This run uses the IHP SG13G2 PDK with a modified .lib file. The gates' delay, capacitance and power values were changed, so the results differ from those of the original IHP SG13G2. The other PDK files (.lef, .gds, wire RC) are unchanged.

[config.mk]
export PLATFORM = ihp-sg13g2
export DESIGN_NAME = ex_hazard_ctrl
export DESIGN_NICKNAME = d
export VERILOG_FILES = /design/src/rtl/ex_hazard_pkg.sv /design/src/rtl/fwd_sel_unit.sv /design/src/rtl/ex_hazard_ctrl.sv
export SDC_FILE = /design/constraint.sdc
export NUM_CORES = 1
export LEC_CHECK = 0
export BUFFER_PORTS_ARGS = -buffer_cell sg13g2_buf_2
export CAP_MARGIN = 5
export CORE_AREA = 25 25 88 91
export CTS_BUF_LIST = sg13g2_buf_2
export CTS_CLUSTER_SIZE = 6
export DETAILED_ROUTE_END_ITERATION = 16
export DIE_AREA = 0 0 113 116
export LIB_FILES = /design/modified/sg13g2_stdcell_typ_1p20V_25C.lib
export SYNTH_ARGS = -nofsm -noshare
export SYNTH_HDL_FRONTEND = slang
export SYNTH_SLANG_ARGS = --single-unit
[constraint.sdc]
create_clock -name i_clk -period 1.8 [get_ports i_clk]
set_input_delay 0.18 -clock i_clk [delete_from_list [all_inputs] [get_ports i_clk]]
set_output_delay 0.18 -clock i_clk [all_outputs]
set_load 0.01 [all_outputs]
[src/rtl/ex_hazard_pkg.sv]
// -----------------------------------------------------------------------------
// ex_hazard_pkg
//   Shared definitions for the EX-stage hazard controller of the 16-bit
//   five-stage core: sequencer state encoding, forwarding select codes and the
//   default register-address width.
// -----------------------------------------------------------------------------
package ex_hazard_pkg;

   // 16 architectural registers, R0 hardwired to zero
   localparam int unsigned REG_AW = 4;

   // Sequencer state encoding
   typedef logic [1:0] state_t;
   localparam state_t ST_RUN    = 2'd0;
   localparam state_t ST_LDUSE  = 2'd1;
   localparam state_t ST_DRAIN  = 2'd2;
   localparam state_t ST_HALTED = 2'd3;

   // Operand forwarding select codes
   typedef logic [1:0] fwd_sel_t;
   localparam fwd_sel_t FWD_RF  = 2'd0;  // register file read data
   localparam fwd_sel_t FWD_EX  = 2'd1;  // EX/MEM result
   localparam fwd_sel_t FWD_MEM = 2'd2;  // MEM/WB result

endpackage

[src/rtl/fwd_sel_unit.sv]
// -----------------------------------------------------------------------------
// fwd_sel_unit
//   Combinational forwarding match for a single EX operand. Compares the ID
//   source register against the EX and MEM destinations and picks the
//   youngest producer. Also reports the raw EX match so the controller can
//   detect load-use hazards without a second comparator.
//
// Ports
//   i_src       ID source register address
//   i_src_vld   source is actually read by the ID instruction
//   i_ex_rd     EX destination,  i_ex_we  EX writes it
//   i_mem_rd    MEM destination, i_mem_we MEM writes it
//   o_ex_hit    live source matches the EX destination
//   o_sel       FWD_RF / FWD_EX / FWD_MEM
// -----------------------------------------------------------------------------
module fwd_sel_unit
   import ex_hazard_pkg::*;
#(
   parameter int unsigned AW = 4
) (
   input  logic [AW-1:0] i_src,
   input  logic          i_src_vld,
   input  logic [AW-1:0] i_ex_rd,
   input  logic          i_ex_we,
   input  logic [AW-1:0] i_mem_rd,
   input  logic          i_mem_we,
   output logic          o_ex_hit,
   output logic [1:0]    o_sel
);

   logic w_src_live;
   logic w_mem_hit;

   // R0 reads are constant zero, so they never take a forwarded value
   assign w_src_live = i_src_vld && (i_src != '0);
   assign o_ex_hit   = w_src_live && i_ex_we  && (i_src == i_ex_rd);
   assign w_mem_hit  = w_src_live && i_mem_we && (i_src == i_mem_rd);

   // EX holds the younger result, so it wins over MEM
   always_comb begin
      o_sel = FWD_RF;
      if (o_ex_hit) begin
         o_sel = FWD_EX;
      end else if (w_mem_hit) begin
         o_sel = FWD_MEM;
      end
   end

endmodule

[src/rtl/ex_hazard_ctrl.sv]
// -----------------------------------------------------------------------------
// ex_hazard_ctrl
//   Pipeline sequencer around the EX stage. Each cycle decides whether the
//   stages advance, stall or flush (load-use bubble, EX branch redirect,
//   memory-busy freeze, HLT drain) and registers the forwarding selects for
//   the two EX operand ports p0/p1 as the ID instruction moves into ID/EX.
//
//   Event priority, highest first: freeze > branch > load-use > HLT.
//
// Configuration
//   HAZARD_PERF_EN  when defined, adds o_stall_cnt / o_flush_cnt saturating
//                   counters of load-use stall cycles and branch flush cycles.
//
// Ports
//   i_clk, i_rst          clock, asynchronous active-high reset
//   i_id_rs / i_id_rt     ID source registers feeding p0 / p1 (+ _vld)
//   i_id_hlt              ID holds HLT
//   i_ex_rd/_we/_ld       EX destination, write enable, instruction is LW
//   i_mem_rd/_we          MEM destination, write enable
//   i_br_taken            EX resolved a taken branch/jump
//   i_mem_busy            data memory not ready
//   o_stall_if/o_stall_id hold PC+IF/ID, hold ID/EX source fields
//   o_bubble_ex           load NOP into ID/EX
//   o_flush_id            load NOP into IF/ID
//   o_freeze_all          hold every pipeline register
//   o_fwd_p0_sel/_p1_sel  registered forwarding selects
//   o_halted              core halted, sticky until reset
// -----------------------------------------------------------------------------
module ex_hazard_ctrl #(
   parameter int unsigned REG_AW    = ex_hazard_pkg::REG_AW,
   parameter int unsigned DRAIN_CYC = 3
) (
   input  logic              i_clk,
   input  logic              i_rst,
   input  logic [REG_AW-1:0] i_id_rs,
   input  logic [REG_AW-1:0] i_id_rt,
   input  logic              i_id_rs_vld,
   input  logic              i_id_rt_vld,
   input  logic              i_id_hlt,
   input  logic [REG_AW-1:0] i_ex_rd,
   input  logic              i_ex_we,
   input  logic              i_ex_ld,
   input  logic [REG_AW-1:0] i_mem_rd,
   input  logic              i_mem_we,
   input  logic              i_br_taken,
   input  logic              i_mem_busy,
   output logic              o_stall_if,
   output logic              o_stall_id,
   output logic              o_bubble_ex,
   output logic              o_flush_id,
   output logic              o_freeze_all,
   output logic [1:0]        o_fwd_p0_sel,
   output logic [1:0]        o_fwd_p1_sel,
   output logic              o_halted
`ifdef HAZARD_PERF_EN
   ,
   output logic [15:0]       o_stall_cnt,
   output logic [15:0]       o_flush_cnt
`endif
);

   import ex_hazard_pkg::*;

   // Drain counter only has to hold DRAIN_CYC-1
   localparam int unsigned CNT_W = (DRAIN_CYC > 2) ? $clog2(DRAIN_CYC) : 1;
   localparam logic [CNT_W-1:0] CNT_LOAD = CNT_W'(DRAIN_CYC - 1);

   state_t           r_state, w_state_d;
   logic [CNT_W-1:0] r_cnt, w_cnt_d;
   logic [1:0]       r_fwd_p0, r_fwd_p1;

   logic       w_ex_hit0, w_ex_hit1;
   logic [1:0] w_sel0, w_sel1;
   logic       w_in_run, w_in_lduse, w_in_drain, w_in_halt;
   logic       w_ldu_hit;
   logic       w_br_act, w_ldu_act, w_hlt_act;
   logic       w_adv;

   // ---------------------------------------------------------------------------
   // Operand match units
   // ---------------------------------------------------------------------------
   fwd_sel_unit #(
      .AW (REG_AW)
   ) u_fwd_p0 (
      .i_src     (i_id_rs),
      .i_src_vld (i_id_rs_vld),
      .i_ex_rd   (i_ex_rd),
      .i_ex_we   (i_ex_we),
      .i_mem_rd  (i_mem_rd),
      .i_mem_we  (i_mem_we),
      .o_ex_hit  (w_ex_hit0),
      .o_sel     (w_sel0)
   );

   fwd_sel_unit #(
      .AW (REG_AW)
   ) u_fwd_p1 (
      .i_src     (i_id_rt),
      .i_src_vld (i_id_rt_vld),
      .i_ex_rd   (i_ex_rd),
      .i_ex_we   (i_ex_we),
      .i_mem_rd  (i_mem_rd),
      .i_mem_we  (i_mem_we),
      .o_ex_hit  (w_ex_hit1),
      .o_sel     (w_sel1)
   );

   // ---------------------------------------------------------------------------
   // Event qualification
   // ---------------------------------------------------------------------------
   assign w_in_run   = (r_state == ST_RUN);
   assign w_in_lduse = (r_state == ST_LDUSE);
   assign w_in_drain = (r_state == ST_DRAIN);
   assign w_in_halt  = (r_state == ST_HALTED);

   // ex_hit already includes ex_we and excludes R0
   assign w_ldu_hit = i_ex_ld && (w_ex_hit0 || w_ex_hit1);

   // Once HLT has left ID the redirect is moot, so DRAIN/HALTED ignore branches
   assign w_br_act  = !i_mem_busy && i_br_taken && (w_in_run || w_in_lduse);
   // LDUSE is a fixed one-cycle state: the hazard is not re-evaluated there
   assign w_ldu_act = !i_mem_busy && !i_br_taken && w_in_run && w_ldu_hit;
   assign w_hlt_act = !i_mem_busy && !i_br_taken && w_in_run && !w_ldu_hit && i_id_hlt;

   // State and ID/EX-side registers move only on non-frozen, non-halted cycles
   assign w_adv = !i_mem_busy && !w_in_halt;

   // ---------------------------------------------------------------------------
   // Pipeline control outputs
   // ---------------------------------------------------------------------------
   always_comb begin
      o_stall_if   = 1'b0;
      o_stall_id   = 1'b0;
      o_bubble_ex  = 1'b0;
      o_flush_id   = 1'b0;
      o_freeze_all = 1'b0;
      if (i_rst) begin
         // all controls quiet while reset is applied
      end else if (w_in_halt) begin
         o_stall_if   = 1'b1;
         o_freeze_all = 1'b1;
      end else if (i_mem_busy) begin
         o_freeze_all = 1'b1;
      end else if (w_br_act) begin
         o_flush_id  = 1'b1;
         o_bubble_ex = 1'b1;
      end else if (w_ldu_act) begin
         o_stall_if  = 1'b1;
         o_stall_id  = 1'b1;
         o_bubble_ex = 1'b1;
      end else if (w_hlt_act || w_in_drain) begin
         // PC stays parked and IF/ID keeps feeding NOPs behind the HLT
         o_stall_if = 1'b1;
         o_flush_id = 1'b1;
      end
   end

   // ---------------------------------------------------------------------------
   // Sequencer
   // ---------------------------------------------------------------------------
   always_comb begin
      w_state_d = r_state;
      w_cnt_d   = r_cnt;
      if (w_adv) begin
         case (r_state)
            ST_RUN: begin
               if (w_ldu_act) begin
                  w_state_d = ST_LDUSE;
               end else if (w_hlt_act) begin
                  w_state_d = ST_DRAIN;
                  w_cnt_d   = CNT_LOAD;
               end
            end
            ST_LDUSE: begin
               w_state_d = ST_RUN;
            end
            ST_DRAIN: begin
               if (r_cnt == '0) begin
                  w_state_d = ST_HALTED;
               end else begin
                  w_cnt_d = r_cnt - CNT_W'(1);
               end
            end
            default: begin
               w_state_d = r_state;
            end
         endcase
      end
   end

   always_ff @(posedge i_clk or posedge i_rst) begin
      if (i_rst) begin
         r_state <= ST_RUN;
         r_cnt   <= '0;
      end else begin
         r_state <= w_state_d;
         r_cnt   <= w_cnt_d;
      end
   end

   // ---------------------------------------------------------------------------
   // Forwarding select registers (travel with the instruction into ID/EX)
   // ---------------------------------------------------------------------------
   always_ff @(posedge i_clk or posedge i_rst) begin
      if (i_rst) begin
         r_fwd_p0 <= FWD_RF;
         r_fwd_p1 <= FWD_RF;
      end else if (w_adv) begin
         if (o_bubble_ex) begin
            r_fwd_p0 <= FWD_RF;
            r_fwd_p1 <= FWD_RF;
         end else if (!o_stall_id) begin
            r_fwd_p0 <= w_sel0;
            r_fwd_p1 <= w_sel1;
         end
      end
   end

   assign o_fwd_p0_sel = r_fwd_p0;
   assign o_fwd_p1_sel = r_fwd_p1;
   assign o_halted     = w_in_halt;

   // ---------------------------------------------------------------------------
   // Optional performance counters
   // ---------------------------------------------------------------------------
`ifdef HAZARD_PERF_EN
   logic [15:0] r_stall_cnt;
   logic [15:0] r_flush_cnt;

   // Events cannot occur in HALTED, so the counters hold there naturally
   always_ff @(posedge i_clk or posedge i_rst) begin
      if (i_rst) begin
         r_stall_cnt <= '0;
         r_flush_cnt <= '0;
      end else begin
         if (w_ldu_act && (r_stall_cnt != 16'hFFFF)) begin
            r_stall_cnt <= r_stall_cnt + 16'd1;
         end
         if (w_br_act && (r_flush_cnt != 16'hFFFF)) begin
            r_flush_cnt <= r_flush_cnt + 16'd1;
         end
      end
   end

   assign o_stall_cnt = r_stall_cnt;
   assign o_flush_cnt = r_flush_cnt;
`else
   // Counters not built; control behaviour is unchanged
`endif

endmodule

[ihp-sg13g2_excerpts/config.mk]
# From ihp-sg13g2/config.mk (excerpt)
# A value set with ?= is a default, which the design's own settings replace.
export DONT_USE_CELLS += \
sg13g2_lgcp_1 \
sg13g2_sighold \
sg13g2_slgcp_1 \
sg13g2_dfrbp_2
export CORE_MARGIN ?= 17.5
export PLACE_DENSITY ?= 0.65
export MIN_ROUTING_LAYER    ?= Metal2
export MAX_ROUTING_LAYER    ?= Metal5
[ihp-sg13g2_excerpts/tech.lef]
# From ihp-sg13g2/lef/sg13g2_tech.lef (excerpt)
LAYER Metal2
  TYPE ROUTING ;
  DIRECTION VERTICAL ;
  PITCH 0.48 ;
  WIDTH 0.20 ;
END Metal2
LAYER Metal3
  TYPE ROUTING ;
  DIRECTION HORIZONTAL ;
  PITCH 0.42 ;
  WIDTH 0.20 ;
END Metal3
LAYER Metal4
  TYPE ROUTING ;
  DIRECTION VERTICAL ;
  PITCH 0.48 ;
  WIDTH 0.20 ;
END Metal4
LAYER Metal5
  TYPE ROUTING ;
  DIRECTION HORIZONTAL ;
  PITCH 0.42 ;
  WIDTH 0.20 ;
END Metal5
# From ihp-sg13g2/lef/sg13g2_stdcell.lef (excerpt)
SITE CoreSite
  CLASS CORE ;
  SIZE 0.48 BY 3.78 ;
END CoreSite
[ihp-sg13g2_excerpts/setRC.tcl]
# From ihp-sg13g2/setRC.tcl (excerpt)
# Resistance in kohm and capacitance in pF, per um of wire. Final timing uses extracted values instead.
set_layer_rc -layer Metal2 -resistance 2.53519E-03 -capacitance 1.69121E-04
set_layer_rc -layer Metal3 -resistance 1.54329E-03 -capacitance 1.82832E-04
set_layer_rc -layer Metal4 -resistance 6.31424E-04 -capacitance 1.66454E-04
set_layer_rc -layer Metal5 -resistance 6.84051E-04 -capacitance 8.57431E-05
set_wire_rc -signal -resistance 2.07259E-03 -capacitance 1.73072E-04
set_wire_rc -clock -resistance 2.48603E-03 -capacitance 1.44812E-04
[ihp-sg13g2_excerpts/modified/cells.lib]
/* modified .lib (not the original values) */
/* Excerpt of the modified library that the flow read. It holds, for a selection of cell families,
   the type with the most total area after synthesis of the first run. It also covers part of the
   worst setup path after synthesis of the first run. Delay tables are given for some arcs of that
   path, cut to the rows and columns near its slews and loads. Further tables are examples, with
   their first few index points only. Other cells, attributes and tables are omitted. */
/* /design/modified/sg13g2_stdcell_typ_1p20V_25C.lib (modified) */
library (sg13g2_stdcell_typ_1p20V_25C) {
  delay_model : table_lookup;
  capacitive_load_unit (1,pf);
  leakage_power_unit : "1pW";
  time_unit : "1ns";
  voltage_unit : "1V";
  nom_voltage : 1.2;
  power_lut_template (POWER_7x7ds1) {
    variable_1 : input_transition_time;
    variable_2 : total_output_net_capacitance;
  }
  lu_table_template (TIMING_DELAY_7x7ds1) {
    variable_1 : input_net_transition;
    variable_2 : total_output_net_capacitance;
  }
  power_lut_template (passive_POWER_7x1ds1) {
    variable_1 : input_transition_time;
  }
  cell (sg13g2_a21o_1) {
    area : 12.7008;
    cell_leakage_power : 175.709;
    pin (X) {
      direction : "output";
      function : "((A1*A2)+B1)";
      timing () {
        related_pin : "A1";
        timing_sense : positive_unate;
        timing_type : combinational;
        cell_rise (TIMING_DELAY_7x7ds1) {
          index_1 ("0.0186, 0.0966");
          index_2 ("0.001, 0.0234, 0.039");
          values ( \
            "0.104192, 0.195383, 0.25216", \
            "0.150469, 0.241822, 0.298572" \
          );
        }
      }
    }
    pin (A1) {
      direction : "input";
      capacitance : 0.00301651;
      rise_capacitance : 0.00300808;
      fall_capacitance : 0.00302496;
    }
    pin (A2) {
      direction : "input";
      capacitance : 0.00311615;
      rise_capacitance : 0.00316504;
      fall_capacitance : 0.00306724;
    }
    pin (B1) {
      direction : "input";
      capacitance : 0.00292111;
      rise_capacitance : 0.00299252;
      fall_capacitance : 0.00284971;
    }
  }
  cell (sg13g2_and2_1) {
    area : 9.072;
    cell_leakage_power : 167.884;
    pin (X) {
      direction : "output";
      function : "(A*B)";
      timing () {
        related_pin : "A";
        timing_sense : positive_unate;
        timing_type : combinational;
        cell_rise (TIMING_DELAY_7x7ds1) {
          index_1 ("0.0186, 0.0966");
          index_2 ("0.001, 0.0234, 0.039");
          values ( \
            "0.134584, 0.274216, 0.362934", \
            "0.199929, 0.341537, 0.4301" \
          );
        }
      }
    }
    pin (A) {
      direction : "input";
      capacitance : 0.00211032;
      rise_capacitance : 0.00211183;
      fall_capacitance : 0.00210881;
    }
    pin (B) {
      direction : "input";
      capacitance : 0.00210498;
      rise_capacitance : 0.00214928;
      fall_capacitance : 0.00206067;
    }
  }
  cell (sg13g2_buf_4) {
    area : 14.5152;
    cell_leakage_power : 232.774;
    pin (X) {
      direction : "output";
      function : "A";
      timing () {
        related_pin : "A";
        timing_sense : positive_unate;
        timing_type : combinational;
        cell_rise (TIMING_DELAY_7x7ds1) {
          index_1 ("0.0186, 0.0966, 0.174");
          index_2 ("0.001, 0.0936");
          values ( \
            "0.089287, 0.184555", \
            "0.141828, 0.238586", \
            "0.179007, 0.278881" \
          );
        }
      }
    }
    pin (A) {
      direction : "input";
      capacitance : 0.00362811;
      rise_capacitance : 0.00378202;
      fall_capacitance : 0.00347421;
    }
  }
  cell (sg13g2_dfrbpq_1) {
    area : 48.9888;
    cell_leakage_power : 653.46;
    pin (Q) {
      direction : "output";
      function : "IQ";
      timing () {
        related_pin : "CLK";
        timing_sense : non_unate;
        timing_type : rising_edge;
        cell_fall (TIMING_DELAY_7x7ds1) {
          index_1 ("0.0186, 0.0966, 0.174");
          index_2 ("0.001, 0.0234");
          values ( \
            "0.217542, 0.294856", \
            "0.270571, 0.348063", \
            "0.30622, 0.383671" \
          );
        }
      }
    }
    pin (CLK) {
      direction : "input";
      capacitance : 0.00229883;
      rise_capacitance : 0.00246456;
      fall_capacitance : 0.00210549;
      internal_power () {
        rise_power (passive_POWER_7x1ds1) {
          index_1 ("0.0186, 0.0966");
          values ( \
            "0.0124829, 0.0120464" \
          );
        }
      }
    }
    pin (D) {
      direction : "input";
      capacitance : 0.00117828;
      rise_capacitance : 0.00116991;
      fall_capacitance : 0.00118667;
    }
    pin (RESET_B) {
      direction : "input";
      capacitance : 0.00422193;
      rise_capacitance : 0.00423017;
      fall_capacitance : 0.00421506;
    }
    ff (IQ,IQN) {
      clear : "RESET_B'";
      clocked_on : "CLK";
      next_state : "D";
    }
  }
  cell (sg13g2_inv_1) {
    area : 5.4432;
    cell_leakage_power : 88.2045;
    pin (Y) {
      direction : "output";
      function : "!(A)";
      timing () {
        related_pin : "A";
        timing_sense : negative_unate;
        timing_type : combinational;
        cell_rise (TIMING_DELAY_7x7ds1) {
          index_1 ("0.0186, 0.0966");
          index_2 ("0.001, 0.0234");
          values ( \
            "0.0374278, 0.154512", \
            "0.0724968, 0.23183" \
          );
        }
      }
    }
    pin (A) {
      direction : "input";
      capacitance : 0.00352696;
      rise_capacitance : 0.00359062;
      fall_capacitance : 0.00346332;
    }
  }
  cell (sg13g2_nand2_1) {
    area : 7.2576;
    cell_leakage_power : 64.9965;
    pin (Y) {
      direction : "output";
      function : "!(A*B)";
    }
    pin (A) {
      direction : "input";
      capacitance : 0.00343426;
      rise_capacitance : 0.00348389;
      fall_capacitance : 0.00338462;
    }
    pin (B) {
      direction : "input";
      capacitance : 0.00354396;
      rise_capacitance : 0.00368428;
      fall_capacitance : 0.00340364;
    }
  }
  cell (sg13g2_nand2_2) {
    area : 10.8864;
    pin (Y) {
      direction : "output";
      function : "!(A*B)";
      timing () {
        related_pin : "A";
        timing_sense : negative_unate;
        timing_type : combinational;
        cell_fall (TIMING_DELAY_7x7ds1) {
          index_1 ("0.174, 0.3294");
          index_2 ("0.001, 0.0468, 0.078");
          values ( \
            "0.0979442, 0.333466, 0.44919", \
            "0.123664, 0.425116, 0.560399" \
          );
        }
      }
    }
    pin (A) {
      direction : "input";
      capacitance : 0.00665403;
      rise_capacitance : 0.00676422;
      fall_capacitance : 0.00654385;
    }
    pin (B) {
      direction : "input";
      capacitance : 0.00679862;
      rise_capacitance : 0.00708325;
      fall_capacitance : 0.006514;
    }
  }
  cell (sg13g2_nor2_1) {
    area : 7.2576;
    pin (Y) {
      direction : "output";
      function : "!(A+B)";
      timing () {
        related_pin : "A";
        timing_sense : negative_unate;
        timing_type : combinational;
        cell_rise (TIMING_DELAY_7x7ds1) {
          index_1 ("0.0186, 0.0966, 0.174");
          index_2 ("0.001, 0.0234, 0.039");
          values ( \
            "0.0612439, 0.252459, 0.383536", \
            "0.0957915, 0.297898, 0.429417", \
            "0.114563, 0.337546, 0.470742" \
          );
        }
      }
    }
    pin (A) {
      direction : "input";
      capacitance : 0.00307109;
      rise_capacitance : 0.0030423;
      fall_capacitance : 0.00309987;
    }
    pin (B) {
      direction : "input";
      capacitance : 0.00294825;
      rise_capacitance : 0.0030227;
      fall_capacitance : 0.00287379;
    }
  }
  cell (sg13g2_nor3_2) {
    area : 16.3296;
    cell_leakage_power : 256.28;
    pin (Y) {
      direction : "output";
      function : "!(A+B+C)";
    }
    pin (A) {
      direction : "input";
      capacitance : 0.00581729;
      rise_capacitance : 0.00575085;
      fall_capacitance : 0.00588372;
    }
    pin (B) {
      direction : "input";
      capacitance : 0.00580932;
      rise_capacitance : 0.00580765;
      fall_capacitance : 0.00581097;
    }
    pin (C) {
      direction : "input";
      capacitance : 0.00562757;
      rise_capacitance : 0.00580058;
      fall_capacitance : 0.00545455;
    }
  }
  cell (sg13g2_o21ai_1) {
    area : 9.072;
    cell_leakage_power : 121.574;
    pin (Y) {
      direction : "output";
      function : "!((A1+A2)*B1)";
      timing () {
        related_pin : "A1";
        timing_sense : negative_unate;
        timing_type : combinational;
        cell_rise (TIMING_DELAY_7x7ds1) {
          index_1 ("0.0186, 0.0966, 0.174");
          index_2 ("0.001, 0.0234, 0.039");
          values ( \
            "0.110288, 0.368985, 0.546124", \
            "0.157325, 0.422453, 0.600059", \
            "0.187909, 0.468212, 0.646468" \
          );
        }
      }
      internal_power () {
        related_pin : "B1";
        rise_power (POWER_7x7ds1) {
          index_1 ("0.0186, 0.0966");
          index_2 ("0.001, 0.0234");
          values ( \
            "0.00155353, 0.00202463", \
            "0.00141284, 0.00180812" \
          );
        }
      }
    }
    pin (A1) {
      direction : "input";
      capacitance : 0.00397843;
      rise_capacitance : 0.00408773;
      fall_capacitance : 0.00386913;
    }
    pin (A2) {
      direction : "input";
      capacitance : 0.00394191;
      rise_capacitance : 0.0041625;
      fall_capacitance : 0.00372132;
    }
    pin (B1) {
      direction : "input";
      capacitance : 0.00378736;
      rise_capacitance : 0.00389355;
      fall_capacitance : 0.00368118;
    }
  }
  cell (sg13g2_or2_1) {
    area : 9.072;
    cell_leakage_power : 145.917;
    pin (X) {
      direction : "output";
      function : "(A+B)";
      timing () {
        related_pin : "A";
        timing_sense : positive_unate;
        timing_type : combinational;
        cell_rise (TIMING_DELAY_7x7ds1) {
          index_1 ("0.3294, 0.6408");
          index_2 ("0.001, 0.0234");
          values ( \
            "0.235891, 0.343249", \
            "0.308042, 0.427214" \
          );
        }
      }
    }
    pin (A) {
      direction : "input";
      capacitance : 0.00288844;
      rise_capacitance : 0.00287738;
      fall_capacitance : 0.00289948;
    }
    pin (B) {
      direction : "input";
      capacitance : 0.00268763;
      rise_capacitance : 0.00274828;
      fall_capacitance : 0.00262697;
    }
  }
  cell (sg13g2_xor2_1) {
    area : 14.5152;
    cell_leakage_power : 234.718;
    pin (X) {
      direction : "output";
      function : "(A^B)";
      timing () {
        related_pin : "A";
        timing_sense : non_unate;
        timing_type : combinational;
        cell_rise (TIMING_DELAY_7x7ds1) {
          index_1 ("0.0186, 0.0966, 0.174");
          index_2 ("0.001, 0.0234");
          values ( \
            "0.0640116, 0.207827", \
            "0.0952002, 0.243906", \
            "0.114287, 0.274277" \
          );
        }
      }
      internal_power () {
        related_pin : "B";
        rise_power (POWER_7x7ds1) {
          index_1 ("0.0186, 0.0966, 0.174");
          index_2 ("0.001, 0.0234, 0.039");
          values ( \
            "0.00853478, 0.00803189, 0.0077719", \
            "0.00769779, 0.00763111, 0.00746313", \
            "0.00751085, 0.00753628, 0.007413" \
          );
        }
      }
    }
    pin (A) {
      direction : "input";
      capacitance : 0.0064347;
      rise_capacitance : 0.00651129;
      fall_capacitance : 0.00635811;
    }
    pin (B) {
      direction : "input";
      capacitance : 0.00575188;
      rise_capacitance : 0.00584278;
      fall_capacitance : 0.00566098;
    }
  }
}
The following results are with the modified .lib, not the original.
; Yosys cells after proc, flatten, opt, wreduce, memory -nomap -nowiden
; Index checks and enable logic that the tools add are counted.
[totals]
output_inout_bits = 10
regBits = 8
in_bits = 26
wordCells = 91
[classes]
n_mux = 38
n_reduce_logical = 35
addsub = 1
n_eq_ne = 13
[ops]
columns = operator, n
row1 = $mux W2, 13
row2 = $mux W1, 23
row3 = $logic_and A1 B1 Y1, 19
row4 = $eq A4 B4 Y1, 4
row5 = $reduce_bool A4 Y1, 2
row6 = $ne A2 B1 Y1 const B, 3
row7 = $pmux W2 S3, 1
row8 = $reduce_and A5 Y1, 1
row9 = $eq A2 B2 Y1 const B, 2
row10 = $logic_not A1 Y1, 4
row11 = $logic_not A2 Y1, 2
row12 = $ne A2 B2 Y1 const B, 2
row13 = $pmux W2 S2, 1
row14 = $reduce_and A4 Y1, 1
row15 = $logic_or A1 B1 Y1, 3
row16 = $ne A3 B1 Y1 const B, 1
row17 = $reduce_bool A3 Y1, 1
row18 = $eq A2 B1 Y1 const B, 1
row19 = $reduce_and A2 Y1, 1
row20 = $reduce_bool A2 Y1, 1
row21 = $sub A2 B1 Y2 const B, 1

; Logic depth before layout (Yosys ltp)
; Gate-level depths: netlist of the first run.
[depth]
depth_word = 16
ltp_mapped = 6
depth_no_buf = 5

; Cells and area by module
; From an unflattened synthesis of the first run, not the netlist that was laid out.
[unflattened]
cells_unflattened = 97
area_unflattened_um2 = 1266.5
[by_module_without_submodules]
columns = module, cells_each, seq_area_each_um2, area_per_inst_um2, instances
row1 = ex_hazard_ctrl, 61, 391.9, 852.8, 1
row2 = fwd_sel_unit, 18, 0.0, 206.8, 2

; Least setup slack after synthesis of the first run
; No wires, ideal clock.
[synth_path]
path_type = register to output
start = register r_state[0]
end = output port o_bubble_ex
path_buffers = 0
path_slack_ns = 0.287
required_ns = 1.620
stages_incl_launch_ff = 5
t_arrival_ns = 1.333
cell_sequence = dfrbpq_1 > nor2_1 > nand2_2 > nor4_2 > or2_1
[synth_via]
elab_chain_len = 8
elab_cells_between_ends = 12
classes_between = 2 x eq/ne / 5 x mux / 5 x reduce/logical
[synth_lines]
columns = element, line
row1 = from (decl), ex_hazard_ctrl.sv:68  ; state_t r_state, w_state_d;
row2 = from (signal assigned), ex_hazard_ctrl.sv:196  ; r_state <= w_state_d;
row3 = $logic_not A2 Y1, ex_hazard_ctrl.sv:111  ; assign w_in_run = (r_state == ST_RUN);
row4 = $logic_and A1 B1 Y1 (2 in series), ex_hazard_ctrl.sv:122  ; assign w_ldu_act = !i_mem_busy && !i_br_taken && w_in_run && w_ldu_hit;
row5 = $mux W1, ex_hazard_ctrl.sv:147  ; end else if (w_ldu_act) begin
row6 = $mux W1, ex_hazard_ctrl.sv:144  ; end else if (w_br_act) begin
row7 = $mux W1, ex_hazard_ctrl.sv:142  ; end else if (i_mem_busy) begin
row8 = $mux W1 (*), ex_hazard_ctrl.sv:139  ; end else if (w_in_halt) begin
row9 = $mux W1 (*), ex_hazard_ctrl.sv:137  ; if (i_rst) begin
row10 = to (decl), ex_hazard_ctrl.sv:49  ; output logic o_bubble_ex,
; Every way passes the cells marked *; elsewhere a longest branch is shown, timed or not.

; Worst setup path in the final report of the first run
[layout_path]
start = input port i_id_rt[2]
end = output port o_stall_if
[layout_via]
elab_chain_len = 16
elab_cells_between_ends = 18
classes_between = 1 x eq/ne / 6 x mux / 11 x reduce/logical
[layout_lines]
columns = element, line
row1 = from (decl), ex_hazard_ctrl.sv:36  ; input logic [REG_AW-1:0] i_id_rt,
row2 = $reduce_bool A4 Y1, fwd_sel_unit.sv:35  ; assign w_src_live = i_src_vld && (i_src != '0);
row3 = $logic_and A1 B1 Y1, fwd_sel_unit.sv:35
row4 = $logic_and A1 B1 Y1, fwd_sel_unit.sv:36  ; assign o_ex_hit = w_src_live && i_ex_we && (i_src == i_ex_rd);
row5 = $logic_and A1 B1 Y1 (*), fwd_sel_unit.sv:36
row6 = $logic_or A1 B1 Y1 (*), ex_hazard_ctrl.sv:117  ; assign w_ldu_hit = i_ex_ld && (w_ex_hit0 || w_ex_hit1);
row7 = $logic_and A1 B1 Y1 (*), ex_hazard_ctrl.sv:117
row8 = $logic_not A1 Y1, ex_hazard_ctrl.sv:123  ; assign w_hlt_act = !i_mem_busy && !i_br_taken && w_in_run && !w_ldu_hit && i_id_hlt;
row9 = $logic_and A1 B1 Y1 (2 in series), ex_hazard_ctrl.sv:123
row10 = $logic_or A1 B1 Y1, ex_hazard_ctrl.sv:151  ; end else if (w_hlt_act || w_in_drain) begin
row11 = $mux W1, ex_hazard_ctrl.sv:151
row12 = $mux W1 (*), ex_hazard_ctrl.sv:147
row13 = $mux W1 (*), ex_hazard_ctrl.sv:144
row14 = $mux W1 (*), ex_hazard_ctrl.sv:142
row15 = $mux W1 (*), ex_hazard_ctrl.sv:139
row16 = $mux W1 (*), ex_hazard_ctrl.sv:137
row17 = to (decl), ex_hazard_ctrl.sv:47  ; output logic o_stall_if,
; Marked as above.

; Use of the excerpt's cells after synthesis of the first run
[synth_cell_usage]
columns = cell, n, area_um2
row1 = dfrbpq_1, 8, 391.9
row2 = xor2_1, 16, 232.2
row3 = o21ai_1, 10, 90.7
row4 = nand2_1, 9, 65.3
row5 = nor3_2, 4, 65.3
row6 = nor2_1, 6, 43.5
row7 = a21o_1, 3, 38.1
row8 = inv_1, 6, 32.7
row9 = nand2_2, 3, 32.7
row10 = or2_1, 3, 27.2
row11 = and2_1, 2, 18.1
row12 = buf_4, 1, 14.5
row13 = types not in the excerpt (13), 26, 306.6
row14 = total, 97, 1358.9

; Slew, load and delay along the worst setup path after synthesis of the first run
; No wires, ideal clock.
[synth_launch]
path_type = register to output
launch_clk_at_ns = 0.0000
[synth_path_arcs]
columns = cell, pins, edges, input_slew_ns, load_cap_pF, arc_delay_ns, out_arrival_ns
row1 = dfrbpq_1, CLK -> Q, rise -> fall, 0.0000, 0.0208, 0.2732, 0.2732
row2 = nor2_1, A -> Y, fall -> rise, 0.1005, 0.0165, 0.2370, 0.5102
row3 = nand2_2, A -> Y, rise -> fall, 0.2271, 0.0184, 0.2046, 0.7149
row4 = nor4_2, D -> Y, fall -> rise, 0.1597, 0.0211, 0.3316, 1.0464
row5 = or2_1, A -> X, rise -> rise, 0.3588, 0.0100, 0.2863, 1.3327
[synth_capture]
t_arrival_ns = 1.3327
required_ns = 1.6200
path_slack_ns = 0.2873

The following results are with the modified .lib, not the original.
==> results of run 1 <==
-- power by group through the flow --
stage	clock, uW	sequential (uW)	combinational [uW]
after floorplan	0	347	153
after global placement	0	359	239
after detailed placement	0	358	240
after CTS	81.5	354	240
after global routing	89.4	359	272
final	80.2	354	247
-- layout by cell type (no fill, tap or decap) --
master    count
a21o_1        3
a21oi_1       3
a221oi_1      1
a22oi_1       1
and2_1        2
buf_1        12
buf_2        39
dfrbpq_1      8
inv_1         6
nand2_1       9
nand2_2       3
nand2b_1      1
nand2b_2      1
nand3_1       1
nand3b_1      3
nand4_1       2
nor2_1        6
nor2_2        1
nor2b_1       3
nor3_1        4
nor3_2        4
nor4_1        2
nor4_2        3
o21ai_1      10
or2_1         3
xor2_1       16
-- through the flow --
stage	area [um2]	worst slack, ps
floorplan	1360	287
global placement	1700	99.8
detailed placement	1700	60.5
CTS	1730	60.3
global route	1790	-14.6
finish	1790	114
-- worst paths after layout --
path	startpoint	end	slack (ps)	cells past startpoint
min in group asynchronous	i_rst	r_state[1]	690	3
max in group asynchronous	i_rst	o_fwd_p0_sel[0]	1070	3
hold reg to reg	o_fwd_p0_sel[0]	o_fwd_p0_sel[0]	450	2
hold / removal	i_id_rs_vld	o_fwd_p0_sel[1]	400	4
setup reg to reg	r_state[1]	o_fwd_p1_sel[1]	220	5
setup / recovery	i_id_rt[2]	o_stall_if	110	7
-- routing by layer --
metal   GRT usage  up-vias  share of wire
Metal5          0        -              0
Metal2     0.0932      356           0.58
Metal4          0        0         0.0064
Metal3     0.0563        6           0.42
Metal1          -      440              -
-- worst max-delay path, cell delays in order --
cell and delay (ps):
buf_2 110, xor2_1 120, nor3_2 240, a22oi_1 190
nand2b_2 290, a221oi_1 220, buf_2 170
-- cell type report --
class,count,share of cell area
multi-input combinational,82,0.515
timing repair buffer,48,0.232
sequential,8,0.220
inverter,6,0.0183
clock buffer,3,0.0152
-- kinds of logic (layout without fill, tap and decap cells) --
family / after synthesis / after routing / synth area share
compound gates: 18 / 18 / 0.133
simple gates: 48 / 48 / 0.373
buf+inv: 7 / 57 / 0.0347
xor+xnor: 16 / 16 / 0.171
flops: 8 / 8 / 0.288
-- sequential cells by signal, indices dropped and copies added (netlist names) --
register and cells:
o_fwd_p1_sel 2, o_fwd_p0_sel 2, r_state 2, r_cnt 2
-- what timing repair did --
action / CTS / global route
endpoints found under the hold margin: 0 / 0
gates resized for setup: 0 / 1
setup endpoints to repair: 0 / 3
setup buffers: 0 / 8
==> metrics.md, run 1 <==
| Metric | Value |
|---|---|
| Total congestion overflow | `0` |
| # IOs | `36` |
| Residual DRC count | `0` |
| Switching share of total power | `0.263` |
| Share of cells above drive strength 1 | `0.347` |
| WP data arrival | `between 1500 and 2000 ps` |
| Metal4 WL | `~23 um` |
| Hold_ws | `~400 ps` |
| Clock-pin slew on the worst setup and hold paths | `about 50 ps` |
| Tcrit/Tclk final | `0.937` |
| Antenna violations before repair | `0` |
| Worst Skew | `between 5 and 6 ps` |
| Remaining antenna violation count | `0` |
| Comb pwr share | `0.362` |
| Hold Vio Cnt, Final | `0` |
| Metal2 wire length | `between 2 and 2.5 mm` |
| Cell variety after synth | `25` |
| Root Driver | `buf_2` |
| Fill count | `between 200 and 300` |
| Vias in the first global route | `between 800 and 900` |
| Post-placement cell count | `roughly 140` |
| Vias | `802` |
| # diodes | `0` |
| Net load switching power | `between 150 and 200 uW` |
| Avg WL per Cell | `~24 um` |
| Yosys warnings | `1` |
| Setup TNS | `0 ps` |
| Pwr dens | `approximately 380 nW/um2` |
| Initial Util | `0.339` |
| Number of buffers inserted by hold repair at cts | `0` |
| Port bufs | `35` |
| Hold/Removal Path Class | `in2reg` |
| Non-Filler Instances | `about 150` |
| Crit path launch type | `primary input` |
| Synth area leaders | `dfrbpq_1, xor2_1, o21ai_1, nand2_1, nor3_2` |
| Endpoints failing setup | `0` |
| RSZ-0062 raised after global routing | `yes` |
| Outcome | `finished clean` |
| Commonest cells post-synth | `xor2_1, o21ai_1, nand2_1` |
| Post-Route WL | `around 3.6 mm` |
| Die width | `~110 um` |
| Max-fanout violation count | `0` |
| Max FO, Critical Path | `5` |
| FF+latch area | `around 390 um2` |
| Post-DP HPWL | `3.01 mm` |
| Multi-input gate area | `920 um2` |
| Die area | `approximately 13000 um2` |
| Initial DRC Count | `55` |
| CTS sink cnt | `8` |
| Avg Inst Size Synth | `approximately 14 um2` |
| Max-cap violations | `0` |
| Drt first pass iters | `4` |
| CP required | `between 1500 and 2000 ps` |
| Core Rows | `17` |
| Final Critical Period | `1690 ps` |
| H-tree lvl count | `1` |
| Final Core Density | `0.445` |
| Post-synthesis sequential area ratio | `0.288` |
| First-pass GRT wire length | `5.33 mm` |
| Final nets | `between 150 and 200` |
| Post-Syn Area | `~1400 um2` |
| WS Path Type | `in2out` |
| Via-to-Cell Ratio | `roughly 5.5` |
| Int Power | `~500 uW` |
| Yosys top cell area share | `0.288` |
| Leak pwr | `roughly 0.19 uW` |
| Area growth syn-to-layout | `31.4%` |
| Peak VDD IR | `1.63 mV` |
| Setup crit end kind | `output pin` |
| Clock power share | `0.118` |
| Core area | `4010 um2` |
| Deepest clock path buffer count | `2` |
| Yosys reg bits | `8` |
| Gpl congestion | `0.565` |
| Tapcells | `0` |
| Cell taking the most area after synthesis | `dfrbpq_1` |
| Total GRT Usage | `0.0365` |
| Synth Flop Type | `dfrbpq_1` |
| Share of power burned in registers | `0.520` |
| Largest net degree at the start of global routing | `9` |
| Routed wl Metal3 | `1.49 mm` |
| TritonCTS clock tree | `built` |
| Max Clock Freq | `593 MHz` |
| Overall Power | `around 680 uW` |
| CTS Buf Count | `3` |
| Slew headroom | `0.903` |
| Final slew viol count | `0` |
| Clock network latency to the later pin of the worst-skew pair | `between 150 and 200 ps` |
| Slew @ Worst Pin | `about 240 ps` |
| Most instantiated library cell after synthesis | `xor2_1` |
| Synthesized Nets | `123` |
| Die H | `116 um` |
| Post-synthesis cell count | `97` |
Power figures use the tool's default switching activity.
==> run 2, diff against run 1 <==
ABC_AREA = 1   (was not set)
CTS_CLUSTER_SIZE = not set   (was 6)
GPL_ROUTABILITY_DRIVEN = 0   (was not set)
The following results are with the modified .lib, not the original.
==> metrics.md, run 2 <==
| Metric | Value |
|---|---|
| Pwr dens | `376 nW/um2 (was 382 nW/um2)` |
| Max-fanout violation count | `0 (unchanged)` |
| Remaining antenna violation count | `0 (unchanged)` |
| Leak pwr | `0.155 uW (was 0.191 uW)` |
| # IOs | `36 (unchanged)` |
| Core area | `4010 um2 (unchanged)` |
| Worst Setup Slack, final | `10.5 ps (was 114 ps)` |
| WP buf/inv | `5 (was 2)` |
| Tapcells | `0 (unchanged)` |
| CTS Buf Count | `3 (unchanged)` |
| Cell variety after synth | `21 (was 25)` |
| Die area | `13100 um2 (unchanged)` |
| WP data arrival | `1820 ps (was 1510 ps)` |
| Port bufs | `35 (unchanged)` |
| Max Clock Freq | `559 MHz (was 593 MHz)` |
| Switching share of total power | `0.299 (was 0.263)` |
| Yosys top cell area share | `0.274 (was 0.288)` |
| Crit-path leading delay family | `simple AND/OR/NAND/NOR gates (unchanged)` |
| Post-Route WL | `4.16 mm (was 3.59 mm)` |
| Via-to-Cell Ratio | `5.22 (was 5.46)` |
| Clock-pin slew on the worst setup and hold paths | `50 ps (about the same)` |
| Slew @ Worst Pin | `349 ps (was 242 ps)` |
| Post-synthesis sequential area ratio | `0.274 (was 0.288)` |
| Post-Syn Area | `1430 um2 (was 1360 um2)` |
| Antenna violations before repair | `0 (unchanged)` |
| Synth area leaders | `dfrbpq_1, xnor2_1, nor2_1, nor2_2, nand2_1 (was dfrbpq_1, xor2_1, o21ai_1, nand2_1, nor3_2)` |
| Deepest clock path buffer count | `2 (unchanged)` |
| Most common cell after layout, fill and taps aside | `buf_2 (unchanged)` |
| Comb pwr share | `0.488 (was 0.362)` |
| Yosys reg bits | `8 (unchanged)` |
| Vias | `987 (was 802)` |
| Hold_ws | `457 ps (was 400 ps)` |
| TritonCTS clock tree | `built (unchanged)` |
| Int Power | `598 uW (was 502 uW)` |
| Initial DRC Count | `88 (was 55)` |
| Worst Skew | `3.50 ps (was 5.17 ps)` |
| Crit-path slowest cell | `nand2_2 (was nand2b_2)` |
| H-tree lvl count | `1 (unchanged)` |
| Slew headroom | `0.861 (was 0.903)` |
| Vias in the first global route | `986 (was 839)` |
| First-pass GRT wire length | `5.88 mm (was 5.33 mm)` |
| Outcome | `finished clean (unchanged)` |
| Die width | `113 um (unchanged)` |
| Endpoints failing setup | `0 (unchanged)` |
| Setup crit end kind | `register (was output pin)` |
| Hold Vio Cnt, Final | `0 (unchanged)` |
| Peak VDD IR | `1.97 mV (was 1.63 mV)` |
| Die H | `116 um (unchanged)` |
| Core Rows | `17 (unchanged)` |
| Pre-CTS setup slack | `-78.3 ps (was 60.5 ps)` |
| Root Driver | `buf_2 (unchanged)` |
| Initial Util | `0.356 (was 0.339)` |
| Commonest cells after routing, fill and taps aside | `buf_2, buf_1, nor2_2 (was buf_2, xor2_1, buf_1)` |
| Routed wl Metal3 | `1.58 mm (was 1.49 mm)` |
| Drt first pass iters | `4 (unchanged)` |
| Max FO, Critical Path | `3 (was 5)` |
| Hold/Removal Path Class | `in2reg (unchanged)` |
| Metal4 WL | `145 um (was 23 um)` |
| CP required | `1830 ps (was 1620 ps)` |
| Residual DRC count | `0 (unchanged)` |
| Cell taking the most area after synthesis | `dfrbpq_1 (unchanged)` |
| Post-DP HPWL | `3.18 mm (was 3.01 mm)` |
| Share of cells above drive strength 1 | `0.460 (was 0.347)` |
| Synth Flop Type | `dfrbpq_1 (unchanged)` |
| RSZ-0062 raised after global routing | `yes (unchanged)` |
| WS Path Type | `in2reg (was in2out)` |
| Net load switching power | `255 uW (was 179 uW)` |
| Avg Inst Size Synth | `12.0 um2 (was 14.0 um2)` |
| Synthesized Nets | `145 (was 123)` |
| Max-cap violations | `0 (unchanged)` |
| Yosys warnings | `1 (unchanged)` |
| Tcrit/Tclk final | `0.994 (was 0.937)` |
| Avg WL per Cell | `22.0 um (was 24.4 um)` |
| CTS sink cnt | `8 (unchanged)` |
| Critical path's largest stage delay | `170 ps (was 290 ps)` |
| # diodes | `0 (unchanged)` |
| Placed cell area | `1880 um2 (was 1700 um2)` |
| Most instantiated library cell after synthesis | `nor2_1 (was xor2_1)` |
| Clock network latency to the later pin of the worst-skew pair | `190 ps (about the same)` |
| Final nets | `217 (was 175)` |
| Largest net degree at the start of global routing | `9 (unchanged)` |
| Design area | `2270 um2 (was 1790 um2)` |
| Final Critical Period | `1790 ps (was 1690 ps)` |
| Total GRT Usage | `0.0402 (was 0.0365)` |
| Total congestion overflow | `0 (unchanged)` |
| Critical-path cell list | `buf_2, xor2_1, nor2_2, nand2_2, nor2_2, nor2_2, nor2_2, nand2_2, buf_2, buf_8, nand2_2, buf_1, nor3_1, nor2_1, inv_1 (was buf_2, xor2_1, nor3_2, a22oi_1, nand2b_2, a221oi_1, buf_2)` |
| Share of power burned in registers | `0.417 (was 0.520)` |
| Number of buffers inserted by hold repair at cts | `0 (unchanged)` |
| Final slew viol count | `0 (unchanged)` |
| Crit path launch type | `primary input (unchanged)` |
| Commonest cells post-synth | `nor2_1, inv_1, nand2_1 (was xor2_1, o21ai_1, nand2_1)` |
| Area growth syn-to-layout | `58.8% (was 31.4%)` |
| Clock power share | `0.095 (was 0.118)` |
| Critical path's most frequent cell | `nor2_2 (was buf_2)` |
| Metal2 wire length | `2.43 mm (was 2.07 mm)` |
| Post-synthesis cell count | `119 (was 97)` |
## run 2: changes by cell type after synthesis, moves of 5 or more
| cell | delta |
|---|---|
| inv_1 | +7 |
| nor2_2 | +9 |
| xor2_1 | -12 |
| o21ai_1 | -5 |
| inv_2 | +5 |
| nor2_1 | +13 |
| xnor2_1 | +10 |
## run 2: cell families after synthesis
kind of cell	share of synthesized area
AOI/OAI and AO/OA	0.107
DFF	0.274
xor gates and xnor gates	0.142
and+or+nand+nor	0.402
buffers and inverters	0.0750
## run 2: area by class of cell
class | instances | area (um2)
Timing Repair Buffer | 67 | 709
Inverter | 18 | 123
Sequential cell | 8 | 394
Clock buffer | 3 | 27.2
Multi-Input combinational cell | 93 | 1010
Fill cell | 249 | 1740
## run 2: final timing paths
kind	start	to	slack (ps)	cells after the start
hold / removal	i_mem_we	o_fwd_p1_sel[1]	460	4
setup / recovery	i_ex_rd[1]	r_cnt[1]	10	15
setup reg to reg	r_state[1]	r_cnt[1]	40	12
hold reg to reg	o_fwd_p0_sel[0]	o_fwd_p0_sel[0]	470	2
min in group asynchronous	i_rst	r_state[0]	720	2
max in group asynchronous	i_rst	r_cnt[0]	1050	2
## run 2: power groups by stage
| stage | sequential (uW) | clock [uW] | combinational, uW |
|---|---|---|---|
| floorplan | 359 | 0 | 186 |
| global placement | 358 | 0 | 317 |
| detailed placement | 359 | 0 | 321 |
| CTS | 356 | 82.4 | 335 |
| global route | 359 | 91.2 | 458 |
| finish | 356 | 81.4 | 416 |
## run 2: repair_timing
action / 4_1_cts / 5_1_grt
setup buffers: 5 / 11
pin swaps: 5 / 21
setup endpoints to repair: 3 / 13
gates resized for setup: 5 / 37
## run 2: routing by layer
layer   global-route usage  part of all wire
Metal2               0.104              0.58
Metal3              0.0608              0.38
Metal4                   0             0.035
Metal5                   0                 0
## run 2: metrics by stage
step                      TNS [ps]   util  power, uW  std cells
after floorplan                  0      -        546        119
after global placement       -77.4  0.468        675        172
after detailed placement      -235  0.468        680        172
after CTS                    -19.5  0.487        774        180
after global routing          -798  0.566        908        189
final                            0  0.566        853        189
## run 2: worst reg2reg max path, stage by stage (launching register included)
cell      delay (ps)
dfrbpq_2         280
nor2_2           100
inv_2             80
nor3_2           150
buf_1            170
nand2_2          130
buf_2            160
buf_8            110
nand2_2           70
buf_1            110
nor3_1            60
nor2_1           110
inv_1             70
==> run 3, diff against run 2 <==
CORE_AREA = 24 24 87 90   (was 25 25 88 91)
DIE_AREA = 0 0 111 114   (was 0 0 113 116)
PLACE_DENSITY = 0.66   (was not set)
SYNTH_HIERARCHICAL = 1   (was not set)
The following results are with the modified .lib, not the original.
==> metrics.md, run 3 <==
| Metric | Value |
|---|---|
| Outcome | `finished clean (unchanged)` |
| Vias | `1022 (was 987)` |
| Max Clock Freq | `557 MHz (was 559 MHz)` |
| Switching share of total power | `0.299 (about the same)` |
| Net load switching power | `242 uW (was 255 uW)` |
| Initial DRC Count | `55 (was 88)` |
| Leak pwr | `0.129 uW (was 0.155 uW)` |
| Die H | `114 um (was 116 um)` |
| Hold_ws | `442 ps (was 457 ps)` |
| Residual DRC count | `0 (unchanged)` |
| Yosys reg bits | `8 (unchanged)` |
| Post-synthesis compound-gate area fraction | `0.127 (was 0.107)` |
| Via-to-Cell Ratio | `4.87 (was 5.22)` |
| Die area | `12700 um2 (was 13100 um2)` |
| Largest net degree at the start of global routing | `9 (unchanged)` |
| H-tree lvl count | `1 (unchanged)` |
| Hold Vio Cnt, Final | `0 (unchanged)` |
| Clock network latency to the later pin of the worst-skew pair | `190 ps (about the same)` |
| Hold/Removal Path Class | `in2reg (unchanged)` |
| Most common cell after layout, fill and taps aside | `buf_2 (unchanged)` |
| Root Driver | `buf_2 (unchanged)` |
| Cell taking the most area after synthesis | `dfrbpq_1 (unchanged)` |
| Fill count | `228 (was 249)` |
| Final Critical Period | `1800 ps (was 1790 ps)` |
| Drt first pass iters | `4 (unchanged)` |
| Worst Skew | `1.19 ps (was 3.50 ps)` |
| # IOs | `36 (unchanged)` |
| CTS Buf Count | `3 (unchanged)` |
| Final Core Density | `0.614 (was 0.566)` |
| Endpoints failing setup | `0 (unchanged)` |
| RSZ-0062 raised after global routing | `yes (unchanged)` |
| Total congestion overflow | `0 (unchanged)` |
| Post-synthesis cell count | `140 (was 119)` |
| Cell variety after synth | `22 (was 21)` |
| Crit path launch type | `primary input (unchanged)` |
| Post-synthesis sequential area ratio | `0.249 (was 0.274)` |
| Clock power share | `0.098 (was 0.095)` |
| Clock-pin slew on the worst setup and hold paths | `50 ps (about the same)` |
| Slew @ Worst Pin | `275 ps (was 349 ps)` |
| CP required | `1620 ps (was 1830 ps)` |
| Post-Syn Area | `1570 um2 (was 1430 um2)` |
| Xor-xnor portion of the synthesized cell area | `0.111 (was 0.142)` |
| Overall Power | `810 uW (was 853 uW)` |
| Peak VDD IR | `1.28 mV (was 1.97 mV)` |
| Share of cells above drive strength 1 | `0.405 (was 0.460)` |
| Final slew viol count | `0 (unchanged)` |
| Max-cap violations | `0 (unchanged)` |
| First-pass GRT wire length | `6.21 mm (was 5.88 mm)` |
| Die width | `111 um (was 113 um)` |
| # diodes | `0 (unchanged)` |
| TritonCTS clock tree | `built (unchanged)` |
| Comb pwr share | `0.450 (was 0.488)` |
| Final nets | `238 (was 217)` |
| Tapcells | `0 (unchanged)` |
| Setup crit end kind | `output pin (was register)` |
| Synth area leaders | `dfrbpq_1, nand2_1, nor2_1, nor2_2, xnor2_1 (was dfrbpq_1, xnor2_1, nor2_1, nor2_2, nand2_1)` |
| Avg Inst Size Synth | `11.2 um2 (was 12.0 um2)` |
| Commonest cells post-synth | `nand2_1, nor2_1, inv_1 (was nor2_1, inv_1, nand2_1)` |
| Post-DP HPWL | `3.16 mm (was 3.18 mm)` |
| Core Rows | `16 (was 17)` |
| Total GRT Usage | `0.0440 (was 0.0402)` |
| Post-placement cell count | `193 (was 172)` |
| Port bufs | `35 (unchanged)` |
| Synthesized Nets | `166 (was 145)` |
| Combinational family with the most area after synthesis | `simple AND/OR/NAND/NOR gates (unchanged)` |
| Avg WL per Cell | `18.4 um (was 22.0 um)` |
| Commonest cells after routing, fill and taps aside | `buf_2, buf_1, nand2_1 (was buf_2, buf_1, nor2_2)` |
| Max FO, Critical Path | `4 (was 3)` |
| Slew headroom | `0.890 (was 0.861)` |
| WS Path Type | `in2out (was in2reg)` |
| Multiplexer area fraction after synthesis | `0 (unchanged)` |
| Post-Route WL | `3.87 mm (was 4.16 mm)` |
| Vias in the first global route | `1052 (was 986)` |
| Yosys top cell area share | `0.249 (was 0.274)` |
| Core area | `3800 um2 (was 4010 um2)` |
| Area growth syn-to-layout | `48.2% (was 58.8%)` |
| Non-Filler Instances | `210 (was 189)` |
| Tcrit/Tclk final | `0.998 (was 0.994)` |
| Int Power | `568 uW (was 598 uW)` |
| Max-fanout violation count | `0 (unchanged)` |
| Share of power burned in registers | `0.452 (was 0.417)` |
| WP data arrival | `1620 ps (was 1820 ps)` |
| Deepest clock path buffer count | `2 (unchanged)` |
| Yosys warnings | `5 (was 1)` |
| CTS sink cnt | `8 (unchanged)` |
| Remaining antenna violation count | `0 (unchanged)` |
| Most instantiated library cell after synthesis | `nand2_1 (was nor2_1)` |
| Synth Flop Type | `dfrbpq_1 (unchanged)` |
| Simple-gate area share of the yosys netlist | `0.414 (was 0.402)` |
| Initial Util | `0.414 (was 0.356)` |
| Antenna violations before repair | `0 (unchanged)` |
| Pwr dens | `347 nW/um2 (was 376 nW/um2)` |
## run 3: cell types whose count changed in the layout (fill, tap and decap cells not counted), moves of 3 or more
cell and delta:
nand2_2 -3, a21oi_1 +3, nor3_1 -6, buf_2 +3, nand2b_1 +3, inv_4 -3
nor2_1 +6, inv_1 +4, buf_8 -6, inv_2 +5, nand2_1 +12
## run 3: kinds of logic after synthesis
family,after synthesis
flops,8
xor+xnor,12
simple gates,75
compound gates,19
buf+inv,26
## run 3: cell type report
type	count	area [um2]	share of cell area
sequential	8	392	0.168
clock buffer	3	27.2	0.0117
multi-input combinational	106	1080	0.463
timing repair buffer	69	684	0.293
inverter	24	149	0.0638
## run 3: per-layer routing
layer,global-route usage,wire length (um),vias up
Metal1,-,-,572
Metal2,0.115,2190,436
Metal3,0.0676,1630,14
Metal4,0,52,0
Metal5,0,0,-
## run 3: worst max-delay path: stages
cell     delay [ps]
buf_2            90
xor2_1          130
nor2_2          120
nand2_2         110
nor2_2          130
nor2_2           80
nor2b_2          90
nor2b_2         280
nor3_2          100
o21ai_1         160
buf_2           160
## run 3: path summary, 6_finish.rpt
check | from | endpoint | slack [ps] | cells past startpoint
max | i_id_rt[1] | o_stall_if | 4 | 11
min | i_mem_busy | o_fwd_p0_sel[1] | 440 | 4
max reg2reg | r_state[0] | r_state[0] | 190 | 6
min reg2reg | o_fwd_p0_sel[1] | o_fwd_p0_sel[1] | 470 | 2
max in group asynchronous | i_rst | r_cnt[1] | 1100 | 3
min in group asynchronous | i_rst | o_fwd_p1_sel[0] | 670 | 3
## run 3: power by group through the flow
stage | clock network [uW] | logic (uW) | registers [uW]
2_1_floorplan | 0 | 218 | 362
3_3_place_gp | 0 | 327 | 371
3_5_place_dp | 0 | 333 | 371
4_1_cts | 81.8 | 344 | 367
5_1_grt | 90.4 | 406 | 371
6_report | 79.5 | 364 | 366
## run 3: what timing repair did
| item | in CTS | in global routing |
|---|---|---|
| pin swaps | 10 | 21 |
| resized for setup | 8 | 18 |
| hold buffers | 0 | 0 |
| setup buffers | 14 | 4 |
| endpoints found under the setup margin | 3 | 12 |
## run 3: metrics by stage
| stage | setup WS [ps] | setup TNS (ps) | instance area, um2 |
|---|---|---|---|
| 2_1_floorplan | 115 | 0 | 1570 |
| 6_report | 3.63 | 0 | 2330 |
| 5_1_grt | -166 | -1200 | 2330 |
| 4_1_cts | 0.189 | 0 | 2200 |
| 3_3_place_gp | -66.2 | -273 | 2020 |
| 3_5_place_dp | -98.6 | -685 | 2020 |
